This design was run with modified .lib files in place of the original ASAP7 PDK's. Gate delays, capacitances and power were changed (see the excerpt below), so these are not the results of the original ASAP7. The PDK's .lef, .gds and wire RC files are unchanged.

$ cat config.mk
export PLATFORM = asap7
export DESIGN_NAME = comparador_sched
export DESIGN_NICKNAME = d
export VERILOG_FILES = /design/src/rtl/comparador_sched.sv
export SDC_FILE = /design/constraint.sdc
export NUM_CORES = 1
export LEC_CHECK = 0
export ABC_AREA = 1
export BC_NLDM_LIB_FILES = /design/modified/asap7sc7p5t_AO_RVT_FF_nldm_211120.lib /design/modified/asap7sc7p5t_INVBUF_RVT_FF_nldm_220122.lib /design/modified/asap7sc7p5t_OA_RVT_FF_nldm_211120.lib /design/modified/asap7sc7p5t_SIMPLE_RVT_FF_nldm_211120.lib /design/modified/asap7sc7p5t_SEQ_RVT_FF_nldm_220123.lib
export BUFFER_PORTS_ARGS = -buffer_cell BUFx3_ASAP7_75t_R
export CAP_MARGIN = 20
export CORE_ASPECT_RATIO = 0.9
export CORE_MARGIN = 2
export CORE_UTILIZATION = 30
export CORNER = BC
export CTS_CLUSTER_SIZE = 30
export DETAILED_ROUTE_END_ITERATION = 8
export HOLD_SLACK_MARGIN = 3.0
export PLACE_DENSITY_LB_ADDON = 0.1
export SLEW_MARGIN = 20
export SYNTH_ARGS = -nofsm -noshare
export SYNTH_HDL_FRONTEND = slang
export SYNTH_SLANG_ARGS = --single-unit
$ cat constraint.sdc
# times in ps, capacitances in fF
create_clock -name clk -period 290 [get_ports clk]
set_input_delay 29 -clock clk [delete_from_list [all_inputs] [get_ports clk]]
set_output_delay 29 -clock clk [all_outputs]
set_load 1 [all_outputs]
$ cat src/rtl/comparador_sched.sv
`default_nettype none
// ============================================================================
// Module   : comparador_sched
// Purpose  : Time-multiplexes one external comparator across four 5-bit
//            channels. Each channel takes two cycles (SETUP presents the
//            operands, SAMPLE captures the result). Every sampled result feeds
//            a per-channel debounce counter that toggles the channel alarm
//            after DEB consecutive results that disagree with it.
// Ports    : clk, rst_n          clock, asynchronous active-low reset
//            run                 scan continuously while high
//            umbral              alarm threshold, latched at scan start
//            d0..d3              channel values
//            cmp_l               external comparator result (cmp_d >= cmp_a)
//            cmp_d, cmp_a        comparator operands
//            ch                  channel owning the comparator
//            alarm, any_alarm    debounced alarms and their OR
//            busy                high outside IDLE
//            scan_done           one-cycle pulse after channel 3 is sampled
// Config   : COMPARADOR_SCHED_HYST_EN -- when defined, alarmed channels are
//            compared against umbral_q - HYST (saturating at 0).
// Revision : 1.0  initial release
// ============================================================================
module comparador_sched #(
   parameter int DEB  = 3,
   parameter int HYST = 2
) (
   input  logic       clk,
   input  logic       rst_n,
   input  logic       run,
   input  logic [4:0] umbral,
   input  logic [4:0] d0,
   input  logic [4:0] d1,
   input  logic [4:0] d2,
   input  logic [4:0] d3,
   input  logic       cmp_l,
   output logic [4:0] cmp_d,
   output logic [4:0] cmp_a,
   output logic [1:0] ch,
   output logic [3:0] alarm,
   output logic       any_alarm,
   output logic       busy,
   output logic       scan_done
);

`ifdef COMPARADOR_SCHED_HYST_EN
   localparam bit HYST_ON = 1'b1;
`else
   localparam bit HYST_ON = 1'b0;
`endif

   localparam logic [2:0] DEB_C  = 3'(DEB);
   localparam logic [4:0] HYST_C = 5'(HYST);

   typedef enum logic [1:0] {
      IDLE   = 2'd0,
      SETUP  = 2'd1,
      SAMPLE = 2'd2
   } state_t;

   state_t          state, state_nx;
   logic [1:0]      ch_nx;
   logic [4:0]      cmp_d_nx, cmp_a_nx;
   logic [4:0]      umbral_q, umbral_q_nx;
   logic [3:0]      alarm_nx;
   logic            scan_done_nx;
   logic [3:0][2:0] cnt, cnt_nx;

   logic [4:0]      d_sel;
   logic [4:0]      thr_hyst;
   logic [4:0]      thr_eff;
   logic [2:0]      cnt_inc;

   always_comb begin
      case (ch)
         2'd0:    d_sel = d0;
         2'd1:    d_sel = d1;
         2'd2:    d_sel = d2;
         default: d_sel = d3;
      endcase
   end

   // Threshold for the channel being set up; the alarmed-channel reduction
   // folds away entirely when hysteresis is not built in.
   assign thr_hyst = (umbral_q > HYST_C) ? (umbral_q - HYST_C) : 5'd0;
   assign thr_eff  = (HYST_ON && alarm[ch]) ? thr_hyst : umbral_q;

   // Saturating increment of the current channel's disagreement counter.
   assign cnt_inc  = (cnt[ch] == 3'd7) ? 3'd7 : (cnt[ch] + 3'd1);

   always_comb begin
      state_nx     = state;
      ch_nx        = ch;
      cmp_d_nx     = cmp_d;
      cmp_a_nx     = cmp_a;
      umbral_q_nx  = umbral_q;
      alarm_nx     = alarm;
      cnt_nx       = cnt;
      scan_done_nx = 1'b0;

      case (state)
         IDLE: begin
            if (run) begin
               state_nx    = SETUP;
               ch_nx       = 2'd0;
               umbral_q_nx = umbral;
            end
         end

         SETUP: begin
            cmp_d_nx = d_sel;
            cmp_a_nx = thr_eff;
            state_nx = SAMPLE;
         end

         SAMPLE: begin
            if (cmp_l == alarm[ch]) begin
               cnt_nx[ch] = 3'd0;
            end else if (cnt_inc >= DEB_C) begin
               alarm_nx[ch] = ~alarm[ch];
               cnt_nx[ch]   = 3'd0;
            end else begin
               cnt_nx[ch] = cnt_inc;
            end

            if (ch != 2'd3) begin
               ch_nx    = ch + 2'd1;
               state_nx = SETUP;
            end else begin
               ch_nx        = 2'd0;
               scan_done_nx = 1'b1;
               if (run) begin
                  state_nx    = SETUP;
                  umbral_q_nx = umbral;
               end else begin
                  state_nx = IDLE;
               end
            end
         end

         default: state_nx = IDLE;
      endcase
   end

   always_ff @(posedge clk or negedge rst_n) begin
      if (!rst_n) begin
         state     <= IDLE;
         ch        <= 2'd0;
         cmp_d     <= 5'd0;
         cmp_a     <= 5'd0;
         umbral_q  <= 5'd0;
         alarm     <= 4'd0;
         any_alarm <= 1'b0;
         busy      <= 1'b0;
         scan_done <= 1'b0;
         cnt       <= '0;
      end else begin
         state     <= state_nx;
         ch        <= ch_nx;
         cmp_d     <= cmp_d_nx;
         cmp_a     <= cmp_a_nx;
         umbral_q  <= umbral_q_nx;
         alarm     <= alarm_nx;
         any_alarm <= |alarm_nx;
         busy      <= (state_nx != IDLE);
         scan_done <= scan_done_nx;
         cnt       <= cnt_nx;
      end
   end

endmodule
`default_nettype wire

$ cat asap7_excerpts/config.mk
# Excerpt of asap7/config.mk
# A value set with ?= is a default, which the design's own settings replace.
export DONT_USE_CELLS          = *x1p*_ASAP7* *xp*_ASAP7*
export DONT_USE_CELLS          += SDF* ICG*
export IO_PLACER_H             ?= M4
export IO_PLACER_V             ?= M5
export PLACE_DENSITY ?= 0.60
export MIN_ROUTING_LAYER       ?= M2
export MIN_CLK_ROUTING_LAYER   ?= M4
export MAX_ROUTING_LAYER       ?= M7
$ cat asap7_excerpts/tech.lef
# Excerpt of asap7/lef/asap7_tech_1x_201209.lef
LAYER M1
  TYPE ROUTING ;
  DIRECTION VERTICAL ;
  PITCH 0.036 ;
  WIDTH 0.018 ;
END M1
LAYER M2
  TYPE ROUTING ;
  DIRECTION HORIZONTAL ;
  WIDTH 0.018 ;
  PITCH 0.045 0.036 ;
END M2
LAYER M3
  TYPE ROUTING ;
  DIRECTION VERTICAL ;
  PITCH 0.036 ;
  WIDTH 0.018 ;
END M3
LAYER M4
  TYPE ROUTING ;
  DIRECTION HORIZONTAL ;
  PITCH 0.048 ;
  WIDTH 0.024 ;
END M4
LAYER M5
  TYPE ROUTING ;
  DIRECTION VERTICAL ;
  PITCH 0.048 ;
  WIDTH 0.024 ;
END M5
LAYER M6
  TYPE ROUTING ;
  DIRECTION HORIZONTAL ;
  PITCH 0.064 ;
  WIDTH 0.032 ;
END M6
LAYER M7
  TYPE ROUTING ;
  DIRECTION VERTICAL ;
  PITCH 0.064 ;
  WIDTH 0.032 ;
  TYPE ROUTING ;
  DIRECTION VERTICAL ;
END M7
# Excerpt of asap7/lef/asap7sc7p5t_28_R_1x_220121a.lef
SITE asap7sc7p5t
  CLASS CORE ;
  SIZE 0.054 BY 0.270 ;
END asap7sc7p5t
$ cat asap7_excerpts/setRC.tcl
# Excerpt of asap7/setRC.tcl
# kohm/um and fF/um, for estimates until the routed wires are extracted.
set_layer_rc -layer M2 -resistance 4.62311E-02 -capacitance 1.84542E-01
set_layer_rc -layer M3 -resistance 3.63251E-02 -capacitance 1.53955E-01
set_layer_rc -layer M4 -resistance 2.03083E-02 -capacitance 1.89434E-01
set_layer_rc -layer M5 -resistance 1.93005E-02 -capacitance 1.71593E-01
set_layer_rc -layer M6 -resistance 1.18619E-02 -capacitance 1.76146E-01
set_layer_rc -layer M7 -resistance 1.25311E-02 -capacitance 1.47030E-01
set_wire_rc -signal -resistance 3.23151E-02 -capacitance 1.73323E-01
set_wire_rc -clock -resistance 5.13971E-02 -capacitance 1.44549E-01
$ cat asap7_excerpts/modified/cells.lib
/* Modified .lib (not the original ASAP7 values) */
/* An excerpt, not the whole library; the values are the modified ones that the flow read. Cells:
   for some kinds of gate, the type with the most instances after synthesis of the first run. Some
   cells of the worst setup path after layout of the first run are included. Delay tables are given
   for some arcs of that path, cut to the rows and columns near its slews and loads. Of an arc's
   conditions, only those that set its delay on the path are kept. The other tables are samples, cut
   to their first index points. Units and nominal conditions, the same in each file, are given once.
   Other cells, attributes and tables are omitted. */
/* /design/modified/asap7sc7p5t_AO_RVT_FF_nldm_211120.lib (modified) */
library (asap7sc7p5t_AO_RVT_FF_nldm_211120) {
  delay_model : table_lookup;
  capacitive_load_unit (1,ff);
  leakage_power_unit : "1pW";
  time_unit : "1ps";
  voltage_unit : "1V";
  input_threshold_pct_fall : 50;
  input_threshold_pct_rise : 50;
  nom_voltage : 0.77;
  output_threshold_pct_fall : 50;
  output_threshold_pct_rise : 50;
  slew_lower_threshold_pct_fall : 10;
  slew_lower_threshold_pct_rise : 10;
  slew_upper_threshold_pct_fall : 90;
  slew_upper_threshold_pct_rise : 90;
  lu_table_template (delay_template_7x7_x1) {
    variable_1 : input_net_transition;
    variable_2 : total_output_net_capacitance;
  }
  power_lut_template (power_template_7x7_x1) {
    variable_1 : input_transition_time;
    variable_2 : total_output_net_capacitance;
  }
  cell (AO21x1_ASAP7_75t_R) {
    area : 0.08748;
    leakage_power () {
      value : 127.944;
    }
    pin (Y) {
      direction : output;
      function : "(A1 * A2) + (B)";
      internal_power () {
        related_pin : "B";
        when : "(!A1 * !A2)";
        rise_power (power_template_7x7_x1) {
          index_1 ("5, 10");
          index_2 ("0.72, 1.44, 2.88");
          values ( \
            "0.11958, 0.125206, 0.130085", \
            "0.113839, 0.118468, 0.123517" \
          );
        }
      }
    }
    pin (A1) {
      direction : input;
      capacitance : 0.613808;
    }
    pin (A2) {
      direction : input;
      capacitance : 0.627831;
    }
    pin (B) {
      direction : input;
      capacitance : 0.628118;
    }
  }
  cell (AOI21x1_ASAP7_75t_R) {
    area : 0.11664;
    pin (Y) {
      direction : output;
      function : "(!A1 * !B) + (!A2 * !B)";
      timing () {
        related_pin : "B";
        timing_sense : negative_unate;
        timing_type : combinational;
        when : "(A1 * !A2)";
        cell_fall (delay_template_7x7_x1) {
          index_1 ("20, 40");
          index_2 ("1.44, 2.88, 5.76");
          values ( \
            "9.77882, 12.9828, 18.1269", \
            "12.4996, 16.7869, 23.4201" \
          );
        }
      }
    }
    pin (A1) {
      direction : input;
      capacitance : 1.22739;
    }
    pin (A2) {
      direction : input;
      capacitance : 1.07887;
    }
    pin (B) {
      direction : input;
      capacitance : 1.2292;
    }
  }
}
/* /design/modified/asap7sc7p5t_INVBUF_RVT_FF_nldm_220122.lib (modified) */
library (asap7sc7p5t_INVBUF_RVT_FF_nldm_211120) {
  lu_table_template (delay_template_7x7_x1) {
    variable_1 : input_net_transition;
    variable_2 : total_output_net_capacitance;
  }
  cell (BUFx12f_ASAP7_75t_R) {
    area : 0.26244;
    leakage_power () {
      value : 631.451;
    }
    pin (Y) {
      direction : output;
      function : "A";
      timing () {
        related_pin : "A";
        timing_sense : positive_unate;
        timing_type : combinational;
        cell_rise (delay_template_7x7_x1) {
          index_1 ("5, 10, 20");
          index_2 ("5.76, 11.52");
          values ( \
            "11.2987, 13.0837", \
            "12.7585, 14.5396", \
            "15.1472, 16.9488" \
          );
        }
      }
    }
    pin (A) {
      direction : input;
      capacitance : 3.1221;
    }
  }
  cell (INVx1_ASAP7_75t_R) {
    area : 0.04374;
    leakage_power () {
      value : 46.9673;
    }
    pin (Y) {
      direction : output;
      function : "!A";
    }
    pin (A) {
      direction : input;
      capacitance : 0.622182;
    }
  }
  cell (INVx2_ASAP7_75t_R) {
    area : 0.05832;
    pin (Y) {
      direction : output;
      function : "!A";
      timing () {
        related_pin : "A";
        timing_sense : negative_unate;
        timing_type : combinational;
        cell_rise (delay_template_7x7_x1) {
          index_1 ("40, 80");
          index_2 ("1.44, 2.88");
          values ( \
            "15.9181, 21.6791", \
            "21.3766, 29.2381" \
          );
        }
      }
    }
    pin (A) {
      direction : input;
      capacitance : 1.20161;
    }
  }
}
/* /design/modified/asap7sc7p5t_OA_RVT_FF_nldm_211120.lib (modified) */
library (asap7sc7p5t_OA_RVT_FF_nldm_211120) {
  lu_table_template (delay_template_7x7_x1) {
    variable_1 : input_net_transition;
    variable_2 : total_output_net_capacitance;
  }
  cell (OA21x2_ASAP7_75t_R) {
    area : 0.10206;
    leakage_power () {
      value : 130.232;
    }
    pin (Y) {
      direction : output;
      function : "(A1 * B) + (A2 * B)";
      timing () {
        related_pin : "A1";
        timing_sense : positive_unate;
        timing_type : combinational;
        cell_rise (delay_template_7x7_x1) {
          index_1 ("5, 10, 20");
          index_2 ("1.44, 2.88");
          values ( \
            "18.4627, 21.45", \
            "20.1879, 23.1758", \
            "23.4955, 26.4526" \
          );
        }
      }
    }
    pin (A1) {
      direction : input;
      capacitance : 0.507053;
    }
    pin (A2) {
      direction : input;
      capacitance : 0.531762;
    }
    pin (B) {
      direction : input;
      capacitance : 0.521783;
    }
  }
}
/* /design/modified/asap7sc7p5t_SIMPLE_RVT_FF_nldm_211120.lib (modified) */
library (asap7sc7p5t_SIMPLE_RVT_FF_nldm_250407) {
  lu_table_template (delay_template_7x7) {
    variable_1 : input_net_transition;
    variable_2 : total_output_net_capacitance;
  }
  power_lut_template (power_template_7x7) {
    variable_1 : input_transition_time;
    variable_2 : total_output_net_capacitance;
  }
  cell (AND2x2_ASAP7_75t_R) {
    area : 0.08748;
    cell_leakage_power : 142.568;
    leakage_power () {
      value : 142.568;
    }
    pin (Y) {
      direction : output;
      function : "(A * B)";
    }
    pin (A) {
      direction : input;
      capacitance : 0.650356;
    }
    pin (B) {
      direction : input;
      capacitance : 0.663563;
    }
  }
  cell (AND3x1_ASAP7_75t_R) {
    area : 0.08748;
    pin (Y) {
      direction : output;
      function : "(A * B * C)";
      timing () {
        related_pin : "A";
        timing_sense : positive_unate;
        timing_type : combinational;
        cell_fall (delay_template_7x7) {
          index_1 ("5, 10, 20");
          index_2 ("0.72, 1.44, 2.88");
          values ( \
            "8.72466, 10.3538, 13.3189", \
            "10.0875, 11.7161, 14.6955", \
            "12.1352, 13.8231, 16.8533" \
          );
        }
      }
    }
    pin (A) {
      direction : input;
      capacitance : 0.75132;
    }
    pin (B) {
      direction : input;
      capacitance : 0.704314;
    }
    pin (C) {
      direction : input;
      capacitance : 0.74223;
    }
  }
  cell (NAND2x1_ASAP7_75t_R) {
    area : 0.08748;
    cell_leakage_power : 75.9437;
    leakage_power () {
      value : 75.9437;
    }
    pin (Y) {
      direction : output;
      function : "(!A) + (!B)";
    }
    pin (A) {
      direction : input;
      capacitance : 0.981872;
    }
    pin (B) {
      direction : input;
      capacitance : 0.9833;
    }
  }
  cell (NAND2x2_ASAP7_75t_R) {
    area : 0.1458;
    pin (Y) {
      direction : output;
      function : "(!A) + (!B)";
      timing () {
        related_pin : "A";
        timing_sense : negative_unate;
        timing_type : combinational;
        cell_rise (delay_template_7x7) {
          index_1 ("5, 10, 20");
          index_2 ("1.44, 2.88, 5.76");
          values ( \
            "10.321, 13.0246, 18.2726", \
            "12.5272, 15.2472, 20.5287", \
            "16.3818, 19.6376, 25.1476" \
          );
        }
      }
    }
    pin (A) {
      direction : input;
      capacitance : 1.91017;
    }
    pin (B) {
      direction : input;
      capacitance : 2.0218;
    }
  }
  cell (NOR2x1_ASAP7_75t_R) {
    area : 0.08748;
    cell_leakage_power : 41.2856;
    leakage_power () {
      value : 41.2856;
    }
    pin (Y) {
      direction : output;
      function : "(!A * !B)";
      timing () {
        related_pin : "B";
        timing_sense : negative_unate;
        timing_type : combinational;
        cell_fall (delay_template_7x7) {
          index_1 ("20, 40, 80");
          index_2 ("5.76, 11.52");
          values ( \
            "20.9355, 33.4444", \
            "26.5553, 39.4137", \
            "34.5788, 50.6458" \
          );
        }
      }
      internal_power () {
        related_pin : "B";
        rise_power (power_template_7x7) {
          index_1 ("5, 10, 20");
          index_2 ("0.72, 1.44");
          values ( \
            "0.804232, 0.822818", \
            "0.783568, 0.798981", \
            "0.779917, 0.787737" \
          );
        }
      }
    }
    pin (A) {
      direction : input;
      capacitance : 1.26375;
    }
    pin (B) {
      direction : input;
      capacitance : 1.28086;
    }
  }
  cell (NOR2x2_ASAP7_75t_R) {
    area : 0.1458;
    pin (Y) {
      direction : output;
      function : "(!A * !B)";
      timing () {
        related_pin : "A";
        timing_sense : negative_unate;
        timing_type : combinational;
        cell_rise (delay_template_7x7) {
          index_1 ("5, 10, 20");
          index_2 ("1.44, 2.88, 5.76");
          values ( \
            "6.35162, 8.14485, 11.6463", \
            "7.46929, 9.32492, 12.8477", \
            "8.91253, 11.1322, 15.0417" \
          );
        }
      }
    }
    pin (A) {
      direction : input;
      capacitance : 2.44564;
    }
    pin (B) {
      direction : input;
      capacitance : 2.58283;
    }
  }
  cell (TIEHIx1_ASAP7_75t_R) {
    area : 0.04374;
    cell_leakage_power : 1.53943;
    leakage_power () {
      value : 1.53943;
    }
    pin (H) {
      direction : output;
      function : "1";
    }
  }
}
/* /design/modified/asap7sc7p5t_SEQ_RVT_FF_nldm_220123.lib (modified) */
library (asap7sc7p5t_SEQ_RVT_FF_nldm_220123) {
  lu_table_template (delay_template_7x7) {
    variable_1 : input_net_transition;
    variable_2 : total_output_net_capacitance;
  }
  power_lut_template (passive_power_template_7x1) {
    variable_1 : input_transition_time;
  }
  cell (DFFASRHQNx1_ASAP7_75t_R) {
    area : 0.37908;
    leakage_power () {
      value : 175.417;
    }
    pin (QN) {
      direction : output;
      function : "IQN";
      timing () {
        related_pin : "CLK";
        timing_sense : non_unate;
        timing_type : rising_edge;
        cell_fall (delay_template_7x7) {
          index_1 ("20, 40");
          index_2 ("2.88, 5.76");
          values ( \
            "71.0277, 84.4147", \
            "76.779, 90.1768" \
          );
        }
      }
    }
    pin (CLK) {
      direction : input;
      capacitance : 0.523278;
      internal_power () {
        when : "(!D * !RESETN * !SETN * !QN)";
        rise_power (passive_power_template_7x1) {
          index_1 ("5, 10");
          values ( \
            "0.317775, 0.313177" \
          );
        }
      }
    }
    pin (D) {
      direction : input;
      capacitance : 0.648366;
    }
    pin (RESETN) {
      direction : input;
      capacitance : 0.835025;
    }
    pin (SETN) {
      direction : input;
      capacitance : 1.21104;
    }
    ff (IQN,IQNN) {
      clear : "!SETN";
      clocked_on : "CLK";
      next_state : "!D";
      preset : "!RESETN";
    }
  }
}
(results with the modified .lib)
; Cells and area after synthesis of the first run, for the excerpt's cell types
[synth_cells_by_type]
columns = lib_cell, count, area_um2
row1 = DFFASRHQNx1, 38, 14.405
row2 = NOR2x1, 25, 2.187
row3 = INVx1, 24, 1.050
row4 = AO21x1, 21, 1.837
row5 = AOI21x1, 17, 1.983
row6 = AND2x2, 12, 1.050
row7 = NOR2x2, 11, 1.604
row8 = INVx2, 11, 0.642
row9 = NAND2x1, 9, 0.787
row10 = OA21x2, 6, 0.612
row11 = NAND2x2, 4, 0.583
row12 = AND3x1, 2, 0.175
row13 = BUFx12f, 1, 0.262
row14 = TIEHIx1, 1, 0.044
row15 = other types (9), 22, 2.931
row16 = total, 204, 30.151

; Slew, load and delay along the final worst setup path of the first run
; Extracted parasitics: loads include the wires, and delays are computed at the effective capacitance, not at the whole load.
[layout_path_start]
kind = flip-flop to flip-flop
launch_clk_at_ps = 38.5
[layout_arcs]
columns = lib_cell, arc, edges, input_wire_delay_ps, input_slew_ps, output_load_fF, arc_delay_ps, t_out_ps
row1 = DFFASRHQNx1, CLK to QN, rise to fall, 0.0, 25.2, 4.69, 80.6, 119.1
row2 = INVx2, A to Y, fall to rise, 0.5, 52.5, 2.61, 22.7, 142.4
row3 = NOR2x1, B to Y, rise to fall, 0.2, 27.9, 7.74, 26.7, 169.2
row4 = NAND2x2, B to Y, fall to rise, 1.5, 46.1, 4.69, 29.0, 199.8
row5 = AOI21x1, B to Y, rise to fall, 0.3, 35.7, 2.34, 14.3, 214.4
row6 = AND3x1, A to Y, fall to fall, 0.4, 18.3, 2.51, 15.6, 230.3
row7 = NOR2x2, A to Y, fall to rise, 0.2, 13.2, 3.16, 10.2, 240.7
row8 = NOR2x2, A to Y, rise to fall, 0.3, 14.6, 1.94, 9.4, 250.4
row9 = NAND2x2, A to Y, fall to rise, 0.2, 10.1, 0.69, 11.1, 261.7
[layout_capture]
arrival_ps = 261.8
required_time_ps = 312.3
path_slack_ps = 50.5

(results with the modified .lib)
==> results.sh, run 1 <==
export IMPL_port_buffers=47
export IMPL_reg2regPathDepth=8
export IMPL_grt_max_degree=39
export IMPL_overflow=0
export IMPL_insertedDiodeCount=0
export IMPL_drc=0
export IMPL_postCtsSetupRepairBufs=0
export IMPL_period_needed_ps=239
export IMPL_drt_vias_per_instance=5.45
export IMPL_cts_tree="done"
export IMPL_placementRows=34
export IMPL_p_leak_nw=21.2
export IMPL_finalNetCount=336
export IMPL_ys_types=23
export IMPL_synth_area_um2=30.2
export IMPL_cts_root_buf="BUFx2"
export IMPL_max_clock_freq_mhz=4180
export IMPL_hold_violations=0
export IMPL_final_setup_tns_ps=0
export IMPL_gp_congestion=0.533
export IMPL_dp_hpwl_um=516
export IMPL_worstPathArrival_ps=262
export IMPL_design_area_um2=39.1
export IMPL_yosys_top_cells_area="DFFASRHQNx1 (48%), NOR2x1 (7.3%), AOI21x1 (6.6%)"
export IMPL_cp_end_kind="register"
export IMPL_clk_pin_slew_worst_paths_ps=25
export IMPL_p_per_area_mw_per_mm2=30500
export IMPL_clock_tree_buffer_depth=2
export IMPL_nFillCells=527
export IMPL_area_growth_pct=29.5
export IMPL_tightest_slew_ps=133
export IMPL_yosysTopAreaCellShare=0.478
export IMPL_ant_nets=0
export IMPL_yosysWarnings=1
export IMPL_die_h_um=13.5
export IMPL_pin_count=48
export IMPL_rsz0062_at_grt="false"
export IMPL_coreArea_um2=96.2
export IMPL_cp_required_ps=312
export IMPL_fin_util=0.406
export IMPL_track_usage=0.0415
export IMPL_slew_viol_final=0
export IMPL_crit_path_start_kind="register"
export IMPL_num_vias=2050
export IMPL_worstSkewPairLatency_ps=39
export IMPL_critical_path_class="reg2reg"
export IMPL_skew_ps=3.21
export IMPL_path_max_fanout=8
export IMPL_synth_top_area_cell="DFFASRHQNx1"
export IMPL_min_period_over_period=0.826
export IMPL_dpl_cell_area_um2=37.6
export IMPL_syn_inst=204
export IMPL_finalSetupViolCount=0
export IMPL_drive_gt1_frac=0.367
export IMPL_die_x_um=14.6
export IMPL_cts_buffers=5
export IMPL_die_area_um2=197
export IMPL_layout_common_cells="BUFx3 (50), DFFASRHQNx1 (38), TIEHIx1 (38)"
export IMPL_ys_seq_area_frac=0.478
export IMPL_layout_commonest_cell="BUFx3"
export IMPL_routed_wl_um=647
export IMPL_ir_worst_vdd_v=0.00685
export IMPL_post_drt_wl_per_cell_um=1.72
export IMPL_hold_path_class="in2reg"
export IMPL_max_cap_violations=0
export IMPL_status="finished, final reports clean"
export IMPL_numClockSinks=38
export IMPL_first_pass_iters=3
export IMPL_first_iter_violations=49
export IMPL_htree_levels=2
export IMPL_grt_pass1_wl_um=1030
export IMPL_ys_ff_latch=38
export IMPL_relSlewSlack=0.585
export IMPL_grt_pass1_vias=1972
export IMPL_postSynthAreaPerCell_um2=0.148
export IMPL_hold_path_depth=3
export IMPL_initial_utilization=0.314
[critical path: stages, from the launching register on]
cell         delay, ps
DFFASRHQNx1         81
INVx2               23
NOR2x1              27
NAND2x2             29
AOI21x1             14
AND3x1              16
NOR2x2              10
NOR2x2               9
NAND2x2             11
[timing repair]
item	CTS	global route
resized for setup	0	0
hold buffers	11	1
hold endpoints to repair	43	1
[final cells by class]
class | count | area, um^2 | share of cell area
sequential | 38 | 14.4 | 0.369
multi-input combinational | 126 | 13.3 | 0.342
timing repair buffer | 62 | 5.25 | 0.134
tap | 68 | 1.98 | 0.0508
inverter | 36 | 1.88 | 0.0482
tie | 38 | 1.66 | 0.0426
clock buffer | 5 | 0.365 | 0.00933
clock inverter | 3 | 0.175 | 0.00448
[report_power, final]
part	total [mW]	switching, mW	internal, mW
combinational	0.746	0.399	0.347
clock	0.104	0.0676	0.0359
sequential	0.342	0.0481	0.294
[through the flow]
| step | power [mW] | worst slack (ps) | instances | hold WS, ps |
|---|---|---|---|---|
| floorplan | 0.946 | 72.4 | 241 | 5.50 |
| global placement | 1.10 | 53.5 | 356 | 33.7 |
| detailed placement | 1.10 | 55.8 | 356 | 33.6 |
| CTS | 1.21 | 50.0 | 375 | 3.25 |
| global route | 1.25 | 38.3 | 376 | 3.76 |
| finish | 1.19 | 50.5 | 376 | 6.53 |
[final timing paths]
kind	startpoint	to	slack, ps
max	state[0]	any_alarm	51
min	d0[1]	cmp_d[1]	7
max reg2reg	state[0]	any_alarm	51
min reg2reg	cnt[5]	cnt[5]	55
max in group asynchronous	rst_n	cmp_a[3]	241
min in group asynchronous	rst_n	cnt[6]	14
[synth_stat cells, drive strengths merged]
cell type and instances:
AND2 12, AND3 2, AND4 3, AO21 21, AO22 8, AO221 2, AOI21 17, AOI211 2
AOI22 2, BUF 3, DFFASRHQN 38, INV 36, NAND2 13, NOR2 36, OA21 6, OAI21 2
TIEHI 1
[sequential cells by signal, indices dropped and copies added, names as in the netlist, 2 cells and up]
register,cells
alarm,4
ch,2
cmp_a,5
cmp_d,5
cnt,12
state,2
thr_eff,5
[cell families (layout without fill, tap and decap cells)]
| family | count (synthesis) | after routing | synth area share |
|---|---|---|---|
| compound gates | 60 | 60 | 0.221 |
| buf+inv | 39 | 106 | 0.0783 |
| flops | 38 | 38 | 0.478 |
| other cells | 1 | 38 | 0.00145 |
| simple gates | 66 | 66 | 0.222 |
[metal layers]
metal	GRT usage	wire length, um
M6	0	0
M2	0.0943	281
M3	0.0710	268
M5	0.0170	41
M7	0	0
M4	0.0228	55
Power figures use the tool's default switching activity.
==> inputs of run 2 (changes only) <==
ABC_AREA = 0   (was 1)
clock period = 200 ps   (was 290 ps; I/O delays follow)
(results with the modified .lib)
==> run 2 against run 1 <==
  * Die area rose by 1.0%
  * Global-route usage up 0.51 points
  * Hold slack lost 0.75 ps
  * Via count is 20% higher
  * The run now ends with negative setup slack unresolved
  * Non-clock buffer count up 53
  * Total power is 62% higher
  * Area after synthesis increased by 1.4%
  * Cell area rose by 15%
==> results.sh, run 2 <==
export IMPL_clk_pin_slew_worst_paths_ps=29
export IMPL_pwr_share_clk=0.102
export IMPL_yosys_top_cells_area="DFFASRHQNx1 (47%), AND2x2 (6.9%), AO21x1 (6.0%)"
export IMPL_yosysTopAreaCellShare=0.471
export IMPL_path_max_fanout=6
export IMPL_initial_utilization=0.315
export IMPL_final_setup_worst_slack_ps=-16.6
export IMPL_layout_common_cells="BUFx3 (77), DFFASRHQNx1 (38), TIEHIx1 (38)"
export IMPL_layout_commonest_cell="BUFx3"
export IMPL_synth_most_common_cell="DFFASRHQNx1"
export IMPL_finalNetCount=387
export IMPL_p_leak_nw=31.0
export IMPL_drive_gt1_frac=0.529
export IMPL_ys_ff_latch=38
export IMPL_port_buffers=47
export IMPL_cts_buffers=5
export IMPL_ant_nets=0
export IMPL_stdcell_count=427
export IMPL_cp_slowest_cell="DFFASRHQNx1"
export IMPL_final_setup_tns_ps=-139
export IMPL_cp_num_buf_inv=2
export IMPL_critical_path_class="reg2reg"
export IMPL_coreArea_um2=97.2
export IMPL_largest_reg_flops=12
export IMPL_die_area_um2=199
export IMPL_crit_path_max_incr_delay_ps=67
export IMPL_synthArstFlopShare=1.00
export IMPL_yosysWarnings=1
export IMPL_numClockSinks=38
export IMPL_syn_inst=208
export IMPL_track_usage=0.0466
export IMPL_nFillCells=533
export IMPL_drt_vias_per_instance=5.76
export IMPL_cp_required_ps=222
export IMPL_synth_ff_type="DFFASRHQNx1"
export IMPL_postSynthAreaPerCell_um2=0.147
export IMPL_netSwitchingPower_mw=0.669
export IMPL_finalSetupViolCount=12
export IMPL_path_cells="BUFx3 -> INVx6 -> AOI211x1 -> OA21x2 -> OR5x2 -> AOI21x1"
export IMPL_grt_pass1_vias=2350
export IMPL_period_needed_ps=217
export IMPL_synth_top_area_cell="DFFASRHQNx1"
export IMPL_seqPwrFrac=0.237
export IMPL_num_vias=2460
export IMPL_rsz0062_at_grt="true"
export IMPL_first_pass_iters=3
export IMPL_relSlewSlack=0.613
export IMPL_synthTopCellsByCount="DFFASRHQNx1 (38), AND2x2 (24), INVx1 (22)"
export IMPL_max_cap_violations=0
export IMPL_overflow=0
export IMPL_power_share_switching=0.347
export IMPL_combPwrFrac=0.661
export IMPL_largest_register="cnt"
export IMPL_first_iter_violations=39
export IMPL_htree_levels=2
export IMPL_worstSkewPairLatency_ps=40
export IMPL_insertedDiodeCount=0
export IMPL_die_x_um=14.6
export IMPL_slew_viol_final=0
export IMPL_skew_ps=3.44
export IMPL_ir_worst_vdd_v=0.0123
export IMPL_status="finished, violations left"
export IMPL_p_per_area_mw_per_mm2=42700
export IMPL_grt_max_degree=39
export IMPL_r2r_slack_ps=-17
export IMPL_cts_root_buf="BUFx2"
export IMPL_tightest_slew_ps=124
export IMPL_fin_util=0.464
export IMPL_min_period_over_period=1.08
export IMPL_placementRows=34
export IMPL_pin_count=48
export IMPL_dp_hpwl_um=548
export IMPL_gp_congestion=0.530
export IMPL_cp_end_kind="register"
export IMPL_ys_seq_area_frac=0.471
export IMPL_cp_top_family="flip-flops"
export IMPL_area_growth_pct=47.5
export IMPL_crit_path_start_kind="register"
export IMPL_drc=0
export IMPL_grt_pass1_wl_um=1190
export IMPL_ys_types=32
export IMPL_die_h_um=13.6
export IMPL_internal_power_mw=1.26
export IMPL_post_drt_wl_per_cell_um=1.77
export IMPL_cts_tree="done"
export IMPL_worstPathArrival_ps=239
export IMPL_power_mw=1.93
export IMPL_max_clock_freq_mhz=4620
export IMPL_clock_tree_buffer_depth=2
export IMPL_synth_area_um2=30.6
export IMPL_hold_violations=0
export IMPL_place_inst=372
export IMPL_routed_wl_um=755
export IMPL_hold_path_class="in2reg"
export IMPL_violations="negative setup slack"
-- run 2: cell types whose count changed after synthesis, moves of 5 or more --
| cell | previous run | this run |
|---|---|---|
| AOI21x1 | 17 | 8 |
| INVx2 | 11 | 3 |
| NOR2x2 | 11 | 0 |
| AO22x1 | 8 | 2 |
| BUFx2 | 1 | 6 |
| AND2x2 | 12 | 24 |
| OA211x2 | 0 | 7 |
| NOR2x1 | 25 | 12 |
-- run 2: logic make-up after synthesis --
family,count (synthesis),share of synthesized area
other,1,0.00143
and+or+nand+nor,66,0.196
buffers and inverters,39,0.0782
AOI/OAI and AO/OA,64,0.253
DFF,38,0.471
-- run 2: area by class of cell --
cell class | count | area, um^2 | area share
clock buffers | 6 | 0.539 | 0.0120
tie cells | 38 | 1.66 | 0.0369
repair buffers | 115 | 10.4 | 0.230
repair inverters | 2 | 0.204 | 0.00453
multi-input cells | 131 | 14.1 | 0.312
well taps | 68 | 1.98 | 0.0440
inverters | 27 | 1.46 | 0.0323
flip-flops and latches | 38 | 14.4 | 0.319
clock inverters | 2 | 0.408 | 0.00905
-- run 2: power by group through the flow --
stage	Clock, mW	Sequential [mW]	Combinational [mW]
after floorplan	0	0.474	0.801
after global placement	0	0.465	1.06
after detailed placement	0	0.466	1.06
after CTS	0.202	0.459	1.14
after global routing	0.211	0.464	1.33
final	0.196	0.458	1.27
-- run 2: stage by stage --
stage               hold slack, ps  instance area, um^2  worst slack (ps)
floorplan                    -3.50                 32.6             -35.9
global placement              24.2                 39.5             -16.5
detailed placement            24.4                 39.5             -18.3
CTS                           3.17                 43.4             -16.7
global route                  3.47                 45.1             -23.0
finish                        5.78                 45.1             -16.6
-- run 2: path summary, 6_finish.rpt --
| check | end | cells past startpoint | startpoint |
|---|---|---|---|
| worst max-delay path | cnt[6] | 6 | ch[1] |
| worst min-delay path | alarm[3] | 3 | cmp_l |
| worst max register to register | cnt[6] | 6 | ch[1] |
| worst min register to register | cnt[5] | 1 | cnt[5] |
| max in group asynchronous | cmp_d[1] | 3 | rst_n |
| min in group asynchronous | cnt[10] | 3 | rst_n |
-- run 2: routing by layer --
metal | routed length (um) | track usage | vias up
M1 | - | - | 975
M2 | 335 | 0.110 | 1333
M3 | 327 | 0.0863 | 121
M4 | 56 | 0.0153 | 31
M5 | 36 | 0.0160 | 0
M6 | 0 | 0 | 0
M7 | 0 | 0 | -
-- run 2: what timing repair did --
item                                    in CTS  in global routing
hold buffers                                24                  2
hold endpoints to repair                    51                  2
pin swaps                                   12                 20
cloned                                       2                  1
endpoints found under the setup margin      20                 29
setup buffers                                6                 14
resized for setup                           14                 14
-- run 2: worst register-to-register path, stage delays in order (launching register included) --
cell,delay (ps)
DFFASRHQNx1,67
BUFx3,22
INVx6,13
AOI211x1,19
OA21x2,28
OR5x2,40
AOI21x1,11
